<file path="config.mk">
export PLATFORM = asap7
export DESIGN_NAME = slt_sequencer
export DESIGN_NICKNAME = d
export VERILOG_FILES = /design/src/rtl/slt_pkg.sv /design/src/rtl/slt_sequencer_digit_compare.sv /design/src/rtl/slt_sequencer.sv
export SDC_FILE = /design/constraint.sdc
export NUM_CORES = 1
export LEC_CHECK = 0
export BUFFER_PORTS_ARGS = -buffer_cell BUFx2_ASAP7_75t_R
export CAP_MARGIN = 10
export CORE_MARGIN = 1
export CORE_UTILIZATION = 59
export CORNER = BC
export DETAILED_ROUTE_END_ITERATION = 12
export GPL_ROUTABILITY_DRIVEN = 0
export PLACE_DENSITY = 0.87
export REMOVE_ABC_BUFFERS = 1
export SETUP_SLACK_MARGIN = 10.0
export SYNTH_ARGS = -nofsm -noshare
export SYNTH_HDL_FRONTEND = slang
export SYNTH_SLANG_ARGS = --single-unit
</file>
<file path="constraint.sdc">
# times in ps, capacitances in fF
create_clock -name clk -period 770 [get_ports clk]
set_clock_uncertainty 10 [all_clocks]
set_input_delay 115.5 -clock clk [delete_from_list [all_inputs] [get_ports clk]]
set_output_delay 115.5 -clock clk [all_outputs]
set_load 0.5 [all_outputs]
</file>
<file path="src/rtl/slt_pkg.sv">
// Shared types and defaults for the multi-cycle SLT/SLTU compare sequencer.
// Latency: n/a (declarations only).
// Backpressure: n/a (declarations only).
package slt_pkg;

  // Sequencer control states: waiting, scanning digits, reporting result.
  typedef enum logic [1:0] {
    IDLE = 2'd0,
    SCAN = 2'd1,
    DONE = 2'd2
  } state_t;

  // Default operand width and digit width (bits examined per cycle).
  localparam int XLEN_DEF  = 32;
  localparam int DIGIT_DEF = 4;

  // Number of digits an operand is split into; the scan length on a tie.
  function automatic int digits(input int xlen, input int digit);
    return xlen / digit;
  endfunction

endpackage

</file>
<file path="src/rtl/slt_sequencer_digit_compare.sv">
// Unsigned compare of one DIGIT-wide slice of each operand.
// Latency: purely combinational, zero cycles.
// Backpressure: none; outputs follow inputs continuously.
module digit_compare #(
  parameter int DIGIT = 4
) (
  input  logic [DIGIT-1:0] a,
  input  logic [DIGIT-1:0] b,
  output logic             eq,
  output logic             lt
);

  // Equality decides whether the scan continues; lt is only consumed when eq=0
  // or on the final digit, where a tie correctly yields lt=0.
  always_comb begin
    eq = (a == b);
    lt = (a < b);
  end

endmodule

</file>
<file path="src/rtl/slt_sequencer.sv">
// MSB-first digit-serial less-than for SLT/SLTI/SLTU/SLTIU, result zero-extended.
// Latency: done 1+k cycles after start, k = position of first differing digit (max XLEN/DIGIT).
// Backpressure: start is sampled only while busy=0; starts during a scan are dropped, not queued.
module slt_sequencer
  import slt_pkg::*;
#(
  parameter int XLEN  = XLEN_DEF,
  parameter int DIGIT = DIGIT_DEF
) (
  input  logic            clk,
  input  logic            reset,
  input  logic            start,
  input  logic            op_unsigned,
  input  logic [XLEN-1:0] rs1,
  input  logic [XLEN-1:0] rs2,
  output logic            busy,
  output logic            done,
  output logic [XLEN-1:0] result
);

  localparam int NDIG = digits(XLEN, DIGIT);
  // Keep the index at least one bit wide so a single-digit build still elaborates.
  localparam int IW   = (NDIG > 1) ? $clog2(NDIG) : 1;
  // Width of the bit offset of a digit inside an operand.
  localparam int SW   = (XLEN > 1) ? $clog2(XLEN) : 1;
  localparam logic [IW-1:0] LAST_IDX = IW'(NDIG - 1);

  // A digit width that does not tile the operand would leave bits unscanned.
  if ((XLEN % DIGIT) != 0) begin : g_bad_digit
    $error("slt_sequencer: DIGIT (%0d) must divide XLEN (%0d)", DIGIT, XLEN);
  end

  state_t            state_q;
  state_t            state_d;
  logic [XLEN-1:0]   a_q;
  logic [XLEN-1:0]   b_q;
  logic [IW-1:0]     idx_q;
  logic              lt_q;

  logic              accept;
  logic              scan_end;
  logic [SW-1:0]     sel_lsb;
  logic [DIGIT-1:0]  a_dig;
  logic [DIGIT-1:0]  b_dig;
  logic              dig_eq;
  logic              dig_lt;

  // A new request is taken whenever no scan is in flight, including the DONE
  // cycle, so back-to-back operations need no idle bubble.
  assign accept = start && (state_q != SCAN);

  // Scan finishes on the first differing digit or after the least significant one.
  assign scan_end = !dig_eq || (idx_q == '0);

  // Select the current digit of each operand, walking from the MSB down.
  assign sel_lsb = SW'(idx_q) * SW'(DIGIT);
  assign a_dig   = a_q[sel_lsb +: DIGIT];
  assign b_dig   = b_q[sel_lsb +: DIGIT];

  digit_compare #(
    .DIGIT (DIGIT)
  ) u_digit_compare (
    .a  (a_dig),
    .b  (b_dig),
    .eq (dig_eq),
    .lt (dig_lt)
  );

  // State register.
  always_ff @(posedge clk) begin
    if (reset) begin
      state_q <= IDLE;
    end else begin
      state_q <= state_d;
    end
  end

  // Next-state logic: DONE behaves like IDLE for accepting new work.
  always_comb begin
    state_d = state_q;
    case (state_q)
      IDLE:    state_d = accept ? SCAN : IDLE;
      SCAN:    state_d = scan_end ? DONE : SCAN;
      DONE:    state_d = accept ? SCAN : IDLE;
      default: state_d = IDLE;
    endcase
  end

  // Outputs decode registered state only; nothing flows combinationally from inputs.
  always_comb begin
    busy = (state_q == SCAN);
    done = (state_q == DONE);
  end

  // Operand capture and digit index. Flipping the sign bit of both operands for
  // signed ops maps two's-complement order onto plain unsigned order, so the
  // datapath only ever performs unsigned digit compares.
  always_ff @(posedge clk) begin
    if (reset) begin
      a_q   <= '0;
      b_q   <= '0;
      idx_q <= '0;
    end else if (accept) begin
      a_q   <= {rs1[XLEN-1] ^ ~op_unsigned, rs1[XLEN-2:0]};
      b_q   <= {rs2[XLEN-1] ^ ~op_unsigned, rs2[XLEN-2:0]};
      idx_q <= LAST_IDX;
    end else if ((state_q == SCAN) && !scan_end) begin
      idx_q <= idx_q - 1'b1;
    end
  end

  // Result flag is written only when a scan completes; a fresh start leaves the
  // previous answer visible until the new one is ready.
  always_ff @(posedge clk) begin
    if (reset) begin
      lt_q <= 1'b0;
    end else if ((state_q == SCAN) && scan_end) begin
      lt_q <= dig_lt;
    end
  end

  assign result = {{(XLEN-1){1'b0}}, lt_q};

endmodule

</file>
* Yosys cells after proc, flatten, opt, wreduce, memory -nomap -nowiden
Index checks and enable logic that the tools add are counted.
** Storage, ports and cells
- Bits in registers :: 70
- Bits in latches :: 0
- Bits in writable memories :: 0
- Memory bits (read-only) :: 0
- Logic and storage cells :: 31
- Memories kept :: 0
** Operators by class
- Add/sub/neg operators :: 1
- Multipliers :: 0
- Div/mod/pow operators :: 0
- $lt $le $gt $ge :: 1
- Equal/unequal tests :: 4
- Shift-type cells :: 2
- Multiplexer cells :: 5
- Bitwise operators :: 3
- Reduce and logical (&&, ||, !) cells :: 10
** Operators by type and width (number)
- $shiftx A32 B6 Y4 :: 2
- $mux W3 :: 2
- $eq A4 B4 Y1 :: 1
- $lt A4 B4 Y1 :: 1
- $pmux W2 S2 :: 1
- $logic_and A1 B1 Y1 :: 3
- $logic_not A3 Y1 :: 1
- $sub A3 B1 Y3 const B :: 1
- $eq A2 B1 Y1 const B :: 1
- $eq A2 B2 Y1 const B :: 1
- $logic_not A1 Y1 :: 2
- $logic_not A2 Y1 :: 1
- $mux W2 :: 1
- $ne A2 B1 Y1 const B :: 1
- $reduce_bool A2 Y1 :: 1
- $reduce_or A2 Y1 :: 1
- $xor A1 B1 Y1 :: 2
- $logic_or A1 B1 Y1 :: 1
- $mux W1 :: 1
- $not A1 Y1 :: 1

* Logic depth before layout (Yosys ltp)
Gate-level depths: netlist of run 1.
- Depth in word-level cells :: 8
- Mapped depth :: 10

* Modules after synthesis
From an unflattened synthesis of run 1, not the netlist that was laid out.
** Unflattened totals
- Cells, all modules :: 420
- Area total of the unflattened synthesis :: 53.377 um^2
** By module, submodules not included
- slt_sequencer :: instances 1, cells an instance 405, area each 51.759 um^2, seq. area each 20.412 um^2
- digit_compare :: instances 1, cells an instance 15, area each 1.618 um^2, seq. area each 0.000 um^2

* Worst setup path after synthesis of run 1
Ideal clock, no wire load.
- Path type :: in2reg
- Start :: input port start
- End :: register a_q[31]
- Arrival time :: 235.3 ps
- Data required time :: 744.8 ps
- Setup slack :: 509.5 ps
- Stages on the path :: 5
- Cell sequence :: BUFx2 -> NAND2x1 -> BUFx2 -> BUFx2 -> OA211x2
** On the way
- Longest elaborated chain between the ends :: 1
** RTL lines
- start: declaration :: line slt_sequencer.sv:12 : input logic start,
- $logic_and A1 B1 Y1 :: line slt_sequencer.sv:50 : assign accept = start && (state_q != SCAN);
- end signal: assignment :: line slt_sequencer.sv:104 : a_q <= {rs1[XLEN-1] ^ ~op_unsigned, rs1[XLEN-2:0]};
- end: declaration :: line slt_sequencer.sv:35 : logic [XLEN-1:0] a_q;
No other way between the ends.
A chain may end at the register's enable or synchronous reset.

* Final worst setup path of run 1
- Start :: register state_q[0]
- End :: register b_q[16]
** On the way
- Longest elaborated chain between the ends :: 2
** RTL lines
- start: declaration :: line slt_sequencer.sv:33 : state_t state_q;
- start signal: assignment :: line slt_sequencer.sv:74 : state_q <= state_d;
- $ne A2 B1 Y1 :: line slt_sequencer.sv:50
- $logic_and A1 B1 Y1 :: line slt_sequencer.sv:50
- end signal: assignment :: line slt_sequencer.sv:105 : b_q <= {rs2[XLEN-1] ^ ~op_unsigned, rs2[XLEN-2:0]};
- end: declaration :: line slt_sequencer.sv:36 : logic [XLEN-1:0] b_q;
No other way between the ends.

==> results of run 1 <==
==> layer usage <==
metal | vias up | share of wire
M5 | 0 | 0.064
M4 | 60 | 0.10
M3 | 238 | 0.45
M7 | - | 0
M2 | 1978 | 0.38
M6 | 0 | 0
M1 | 1533 | -
==> per-stage QoR <==
step,hold slack [ps],setup slack (ps)
2_1_floorplan,36.9,334
3_3_place_gp,41.7,372
3_5_place_dp,42.0,372
4_1_cts,43.1,399
5_1_grt,44.3,374
6_report,44.2,378
==> worst max-delay path, cell delays in order, from the launching register on <==
cell      delay, ps
DFFHQNx1         47
INVx1            10
NAND2x1          68
NAND2x2          95
BUFx3            62
NAND2x1          18
OA211x2          22
==> area by class of cell <==
cell class,count,area [um^2]
Multi-Input combinational cell,259,26.7
Inverter,33,1.52
Clock buffer,13,1.84
Clock inverter,3,0.219
Tie cell,31,1.36
Fill cell,497,30.1
Timing Repair Buffer,74,5.69
Tap cell,70,2.04
Sequential cell,70,20.4
==> layout by cell type, fill, tap and decap left out, types with 6 or more instances in the layout <==
master / netlist / routed
AND2x2: 6 / 6
AO21x1: 28 / 28
BUFx2: 57 / 80
DFFHQNx1: 70 / 70
INVx1: 31 / 31
NAND2x1: 84 / 83
NOR2x1: 6 / 6
OA211x2: 86 / 86
OR3x1: 9 / 9
TIELOx1: 1 / 31
==> path summary, 6_finish.rpt <==
check	from	endpoint	slack [ps]	cells past startpoint
worst max-delay path	state_q[0]$_SDFF_PP0_	b_q[16]$_SDFFE_PP0P_	378	6
worst min register to register	lt_q$_SDFFE_PP0P_	lt_q$_SDFFE_PP0P_	44	2
worst min-delay path	lt_q$_SDFFE_PP0P_	lt_q$_SDFFE_PP0P_	44	2
worst max register to register	state_q[0]$_SDFF_PP0_	b_q[16]$_SDFFE_PP0P_	378	6
==> cells by family after synthesis <==
group | share of synthesized area
simple gates | 0.195
buf+inv | 0.125
flops | 0.379
other cells | 0.000813
xor+xnor | 0.00596
fa+ha+maj | 0.00488
compound gates | 0.289
==> registers in the layout (all words and copies together) (netlist names) <==
name / count
a_q: 32
lt_q: 1
b_q: 32
idx_q: 3
state_q: 2
==> synth_stat cells <==
library cell   n  area, um^2
AO21x1        28        2.45
AND3x1         3       0.262
BUFx6f         2       0.292
OR2x2          3       0.262
OA211x2       86        10.0
OAI21x1        2       0.233
INVx3          1      0.0729
BUFx12f        1       0.262
OAI22x1        3       0.437
MAJx2          2       0.262
AND4x1         2       0.204
OA31x2         1       0.219
AO33x2         4       0.583
AND2x2         6       0.525
OA21x2         4       0.408
NOR2x1         6       0.525
NOR3x1         1       0.160
XNOR2x2        2       0.321
AO21x2         1       0.102
BUFx2         57        4.16
BUFx3          6       0.525
INVx1         31        1.36
AO22x1         1       0.131
AOI21x1        1       0.117
INVx4          1      0.0875
OR4x1          4       0.408
TIELOx1        1      0.0437
OR3x1          9       0.787
DFFHQNx1      70        20.4
AO32x1         2       0.233
AOI22x1        3       0.437
AO221x1        1       0.146
NAND2x1       84        7.35
==> report_power, final <==
group	internal, mW	total [mW]	switching, mW
Sequential	0.150	0.161	0.0106
Combinational	0.0472	0.0877	0.0405
Clock	0.0625	0.114	0.0520
==> metrics.md, run 1 <==
| Metric | Value |
|---|---|
| Grt peak-use layer | M2 |
| Final ANT Viol Nets | 0 |
| Avg Cell Area, Syn | around 0.13 um^2 |
| Number of global-route vias before repair | about 3700 |
| DR WL M4 | a little under 100 um |
| Relative slew margins | 0.334 |
| Area after DPL | 57.3 um^2 |
| Starting DRT DRC Count | 118 |
| Hold_buf cts | 0 |
| CTS tree | built |
| CTS max path bufs | 2 |
| Root Buffer | BUFx2 |
| Final HPWL from detailed placement | 658 um |
| H-tree levels | 3 |
| Setup TNS | 0 ps |
| RSZ-0062 raised after global routing | false |
| Total I/O pin count | 102 |
| CP required | roughly 800 ps |
| Fin util | 0.665 |
| Vias | 3809 |
| Power density cells | 6080 nW/um^2 |
| WS Path Type | register to register |
| Cell Count Post-Placement | 535 |
| GRT overflow | 0 |
| Maximum fanout along the worst path | 66 |
| Total Routed Length | 962 um |
| Row count | 35 |
| Chip Width | 11.5 um |
| Max Cap Viol | 0 |
| Post-CTS Repair Setup Buffers | 0 |
| Status | finished, final reports clean |
| IR drop worst, VDD | 0.00229 V |
| Clock-pin slew of the registers on the worst-case setup and hold paths | around 27 ps |
| Share of the clock period used by the worst path | 0.509 |
| Final max-slew violation count | 0 |
| Slew @ Worst Pin | approximately 210 ps |
| Finish-stage setup viols | 0 |
| #FFs+latches synth | 70 |
| Crit path DAT | 420 ps |
| Final Hold Fails | 0 |
| Min-delay worst type | register to register |
| GR Util M4 | 0.0282 |
| Die ar. | 133 um^2 |
| Fmax | 2.55 GHz |
| Initial Utilization | 0.599 |
| M3 wire len | ~430 um |
| Skew-Pair Late Insertion Delay | ~48 ps |
| Pin count of the biggest net entering global routing | 69 |
| # clock sinks | 70 |
| GR Layer Usage M2 | 0.202 |
| PortBufs | 70 |
| Final Non-Filler Cells | ~550 |
| DR WL/cell | approximately 1.7 um |
| Tot GR Track Use | 0.0875 |
| First-pass GRT wire length | between 1.5 and 2 mm |
| Core area | 89.8 um^2 |
| Post-synthesis cell type count | 33 |
| Tmin final | 392 ps |
| Mapped cell area | 53.8 um^2 |
| Die Height | 11.5 um |
| Pre-antenna DRT Iters | 4 |
| Synthesis-to-finish area growth | 11.0% |
| Vias/cell | a little under 7 |
| M3 Track Usage GR | 0.158 |
| # nets final | 546 |
| Post-Syn Instances | 429 |
| Lkg Pwr | between 30 and 40 nW |
| Register area share after synthesis | 0.379 |
| DRC errors left | 0 |
| Antenna Cells | 0 |
| Startpoint type of the worst setup path | register |
| Design Power | 363 uW |
| Final instance area | 59.7 um^2 |
| Ratio of cells with drive above 1 in the final layout | 0.418 |
| Post-CTS sizing | 0 |
| Ys Warns | 1 |
| CTS Buf Count | 9 |
| WL M2 | 369 um |
| CP endpoint kind | register |
No activity file was read; power rests on OpenSTA's default activity.
==> run 2: changes to the inputs <==
--- a/config.mk
+++ b/config.mk
@@ -8,11 +8,11 @@
 export BUFFER_PORTS_ARGS = -buffer_cell BUFx2_ASAP7_75t_R
 export CAP_MARGIN = 10
 export CORE_MARGIN = 1
-export CORE_UTILIZATION = 59
+export CORE_UTILIZATION = 49
 export CORNER = BC
 export DETAILED_ROUTE_END_ITERATION = 12
 export GPL_ROUTABILITY_DRIVEN = 0
-export PLACE_DENSITY = 0.87
+export PLACE_DENSITY = 0.78
 export REMOVE_ABC_BUFFERS = 1
 export SETUP_SLACK_MARGIN = 10.0
 export SYNTH_ARGS = -nofsm -noshare
==> constraint.sdc (replaced) <==
# times in ps, capacitances in fF
create_clock -name clk -period 320 [get_ports clk]
set_clock_uncertainty 10 [all_clocks]
set_input_delay 48 -clock clk [delete_from_list [all_inputs] [get_ports clk]]
set_output_delay 48 -clock clk [all_outputs]
set_load 0.5 [all_outputs]
==> metrics.md, run 2 (synthesized netlist as in run 1, its figures left out) <==
| Metric | Value |
|---|---|
| Final HPWL from detailed placement | 756 um (+15%) |
| Hold endpoint | a_q[22]$_SDFFE_PP0P_ |
| Status | finished, final reports clean |
| Core area | 107 um^2 (+19%) |
| Fmax | 3.60 GHz (+41%) |
| Register-to-Register Path Depth | 8 (+2) |
| Hold Slack | 8.49 ps (-35.7 ps) |
| Final max-slew violation count | 0 (unchanged) |
| Chip Width | 12.5 um (+8.0%) |
| CTS Buf Count | 9 (unchanged) |
| Power density cells | 13900 nW/um^2 (+130%) |
| Grt peak-use layer | M2 |
| Worst r2r src | idx_q[0]$_SDFFE_PP0P_ |
| Tmin final | 278 ps (-114 ps) |
| IR drop worst, VDD | 0.00399 V (+74%) |
| Total I/O pin count | 102 (unchanged) |
| Number of global-route vias before repair | 3831 (+3.4%) |
| Row count | 38 (+8.6%) |
| M3 Track Usage GR | 0.156 (-0.00177) |
| Die Height | 12.5 um (+8.0%) |
| Maximum fanout along the worst path | 41 (-38%) |
| CP endpoint kind | register |
| CTS tree | built |
| H-tree levels | 3 (unchanged) |
| Slew @ Worst Pin | 134 ps (-79.5 ps) |
| Clock-pin slew of the registers on the worst-case setup and hold paths | 26 ps (about the same) |
| Critical Path Max Stage Delay | 45 ps (-50 ps) |
| Top flop regs | a_q: 32 flops, b_q: 32 flops, idx_q: 3 flops |
| PortBufs | 70 (unchanged) |
| Hold Path Depth | 2 (unchanged) |
| GR Layer Usage M2 | 0.193 (-0.00874) |
| Pre-antenna DRT Iters | 4 (unchanged) |
| Final Hold Fails | 0 (unchanged) |
| Die ar. | 156 um^2 (+17%) |
| Commonest non-fill, non-tap cell in the layout | OA211x2 |
| CP required | 356 ps (-442 ps) |
| Vias | 3876 (+1.8%) |
| Final Non-Filler Cells | 562 (+1.6%) |
| Initial Utilization | 0.503 (-0.0959) |
| Root Buffer | BUFx2 |
| # clock sinks | 70 (unchanged) |
| Most used cells in the layout excluding fill and tap cells | 86 x OA211x2, 83 x NAND2x1, 80 x BUFx2 |
| Final ANT Viol Nets | 0 (unchanged) |
| Lkg Pwr | 36.1 nW (+0.72%) |
| WS Path Type | register to register |
| Antenna Cells | 0 (unchanged) |
| Post-CTS sizing | 0 (unchanged) |
| Finish-stage setup viols | 0 (unchanged) |
| Flop2flop setup slack | 42 ps (-336 ps) |
| First-pass GRT wire length | 1.73 mm (+9.4%) |
| Max Cap Viol | 0 (unchanged) |
| Share of the clock period used by the worst path | 0.869 (+0.360) |
| HP Start | rs1[22] |
| Worst path slowest cell | DFFHQNx1 |
| Tot GR Track Use | 0.0855 (-0.00197) |
| CTS max path bufs | 2 (unchanged) |
| Setup TNS | 0 ps (unchanged) |
| Total Routed Length | 1.05 mm (+9.1%) |
| Skew-Pair Late Insertion Delay | 47 ps (about the same) |
| Worst-path cell chain | BUFx6f, NAND2x1, OA211x2, AO21x1, OR4x1, AO221x1, OR4x1, OA211x2 |
| Vias/cell | 6.90 (+0.13%) |
| GRT overflow | 0 (unchanged) |
| Startpoint type of the worst setup path | register |
| RSZ-0062 raised after global routing | false |
| Relative slew margins | 0.582 (+0.248) |
| Cell Count Post-Placement | 546 (+2.1%) |
| Min-delay worst type | input port to register |
| Hold_buf cts | 0 (unchanged) |
| # nets final | 549 (+0.55%) |
| Synthesis-to-finish area growth | 11.7% |
| Fin util | 0.562 (-0.103) |
| Crit path DAT | 314 ps (-106 ps) |
| GR Util M4 | 0.0366 (+0.00841) |
| DRC errors left | 0 (unchanged) |
| Starting DRT DRC Count | 144 (+22%) |
| Ratio of cells with drive above 1 in the final layout | 0.422 (+0.00359) |
| Reg-to-reg endpoint | idx_q[1]$_SDFFE_PP0P_ |
| Post-CTS Repair Setup Buffers | 0 (unchanged) |
| Worst path bufs/invs | 1 (-1) |
| Pin count of the biggest net entering global routing | 82 (+19%) |
| Largest delay contributor family on the critical path | compound AO/OA/AOI/OAI gates |
| DR WL/cell | 1.87 um (+7.4%) |
[run 2: how the worst max path moves through the flow]
stage	startpoint	to	slack, ps	cells after the start
floorplan	state_q[0]$_SDFF_PP0_	idx_q[1]$_SDFFE_PP0P_	-116	6
global placement	idx_q[2]$_SDFFE_PP0P_	idx_q[1]$_SDFFE_PP0P_	50	7
detailed placement	idx_q[2]$_SDFFE_PP0P_	idx_q[1]$_SDFFE_PP0P_	44	7
CTS	idx_q[2]$_SDFFE_PP0P_	idx_q[1]$_SDFFE_PP0P_	48	7
global route	idx_q[0]$_SDFFE_PP0P_	idx_q[1]$_SDFFE_PP0P_	39	8
finish	idx_q[0]$_SDFFE_PP0P_	idx_q[1]$_SDFFE_PP0P_	42	8
[run 2: through the flow]
| step | area [um^2] | setup slack, ps | power, mW |
|---|---|---|---|
| finish | 60.1 | 41.9 | 0.838 |
| global route | 60.1 | 39.3 | 0.862 |
| CTS | 60.1 | 47.5 | 0.839 |
| detailed placement | 58.3 | 44.5 | 0.609 |
| global placement | 58.3 | 49.8 | 0.607 |
| floorplan | 49.9 | -116 | 0.582 |
[run 2: report_power, final]
| group | total [mW] | internal [mW] | leakage (nW) | switching, mW |
|---|---|---|---|---|
| combinational | 0.217 | 0.114 | 23.5 | 0.103 |
| clock | 0.238 | 0.121 | 1.34 | 0.117 |
| sequential | 0.382 | 0.361 | 11.2 | 0.0213 |
| total | 0.838 | 0.596 | 36.1 | 0.242 |
[run 2: final cells by class]
cell class / count / area [um^2]
sequential: 70 / 20.4
multi-input combinational: 259 / 26.7
tap: 76 / 2.22
tie: 31 / 1.36
timing repair buffer: 77 / 6.18
inverter: 33 / 1.52
fill: 583 / 46.9
clock inverter: 1 / 0.0729
clock buffer: 15 / 1.66
[run 2: routing by layer]
metal	wire length [um]	up-vias
M7	0	-
M6	0	0
M5	60	0
M4	108	66
M3	478	232
M2	403	2039
M1	-	1539
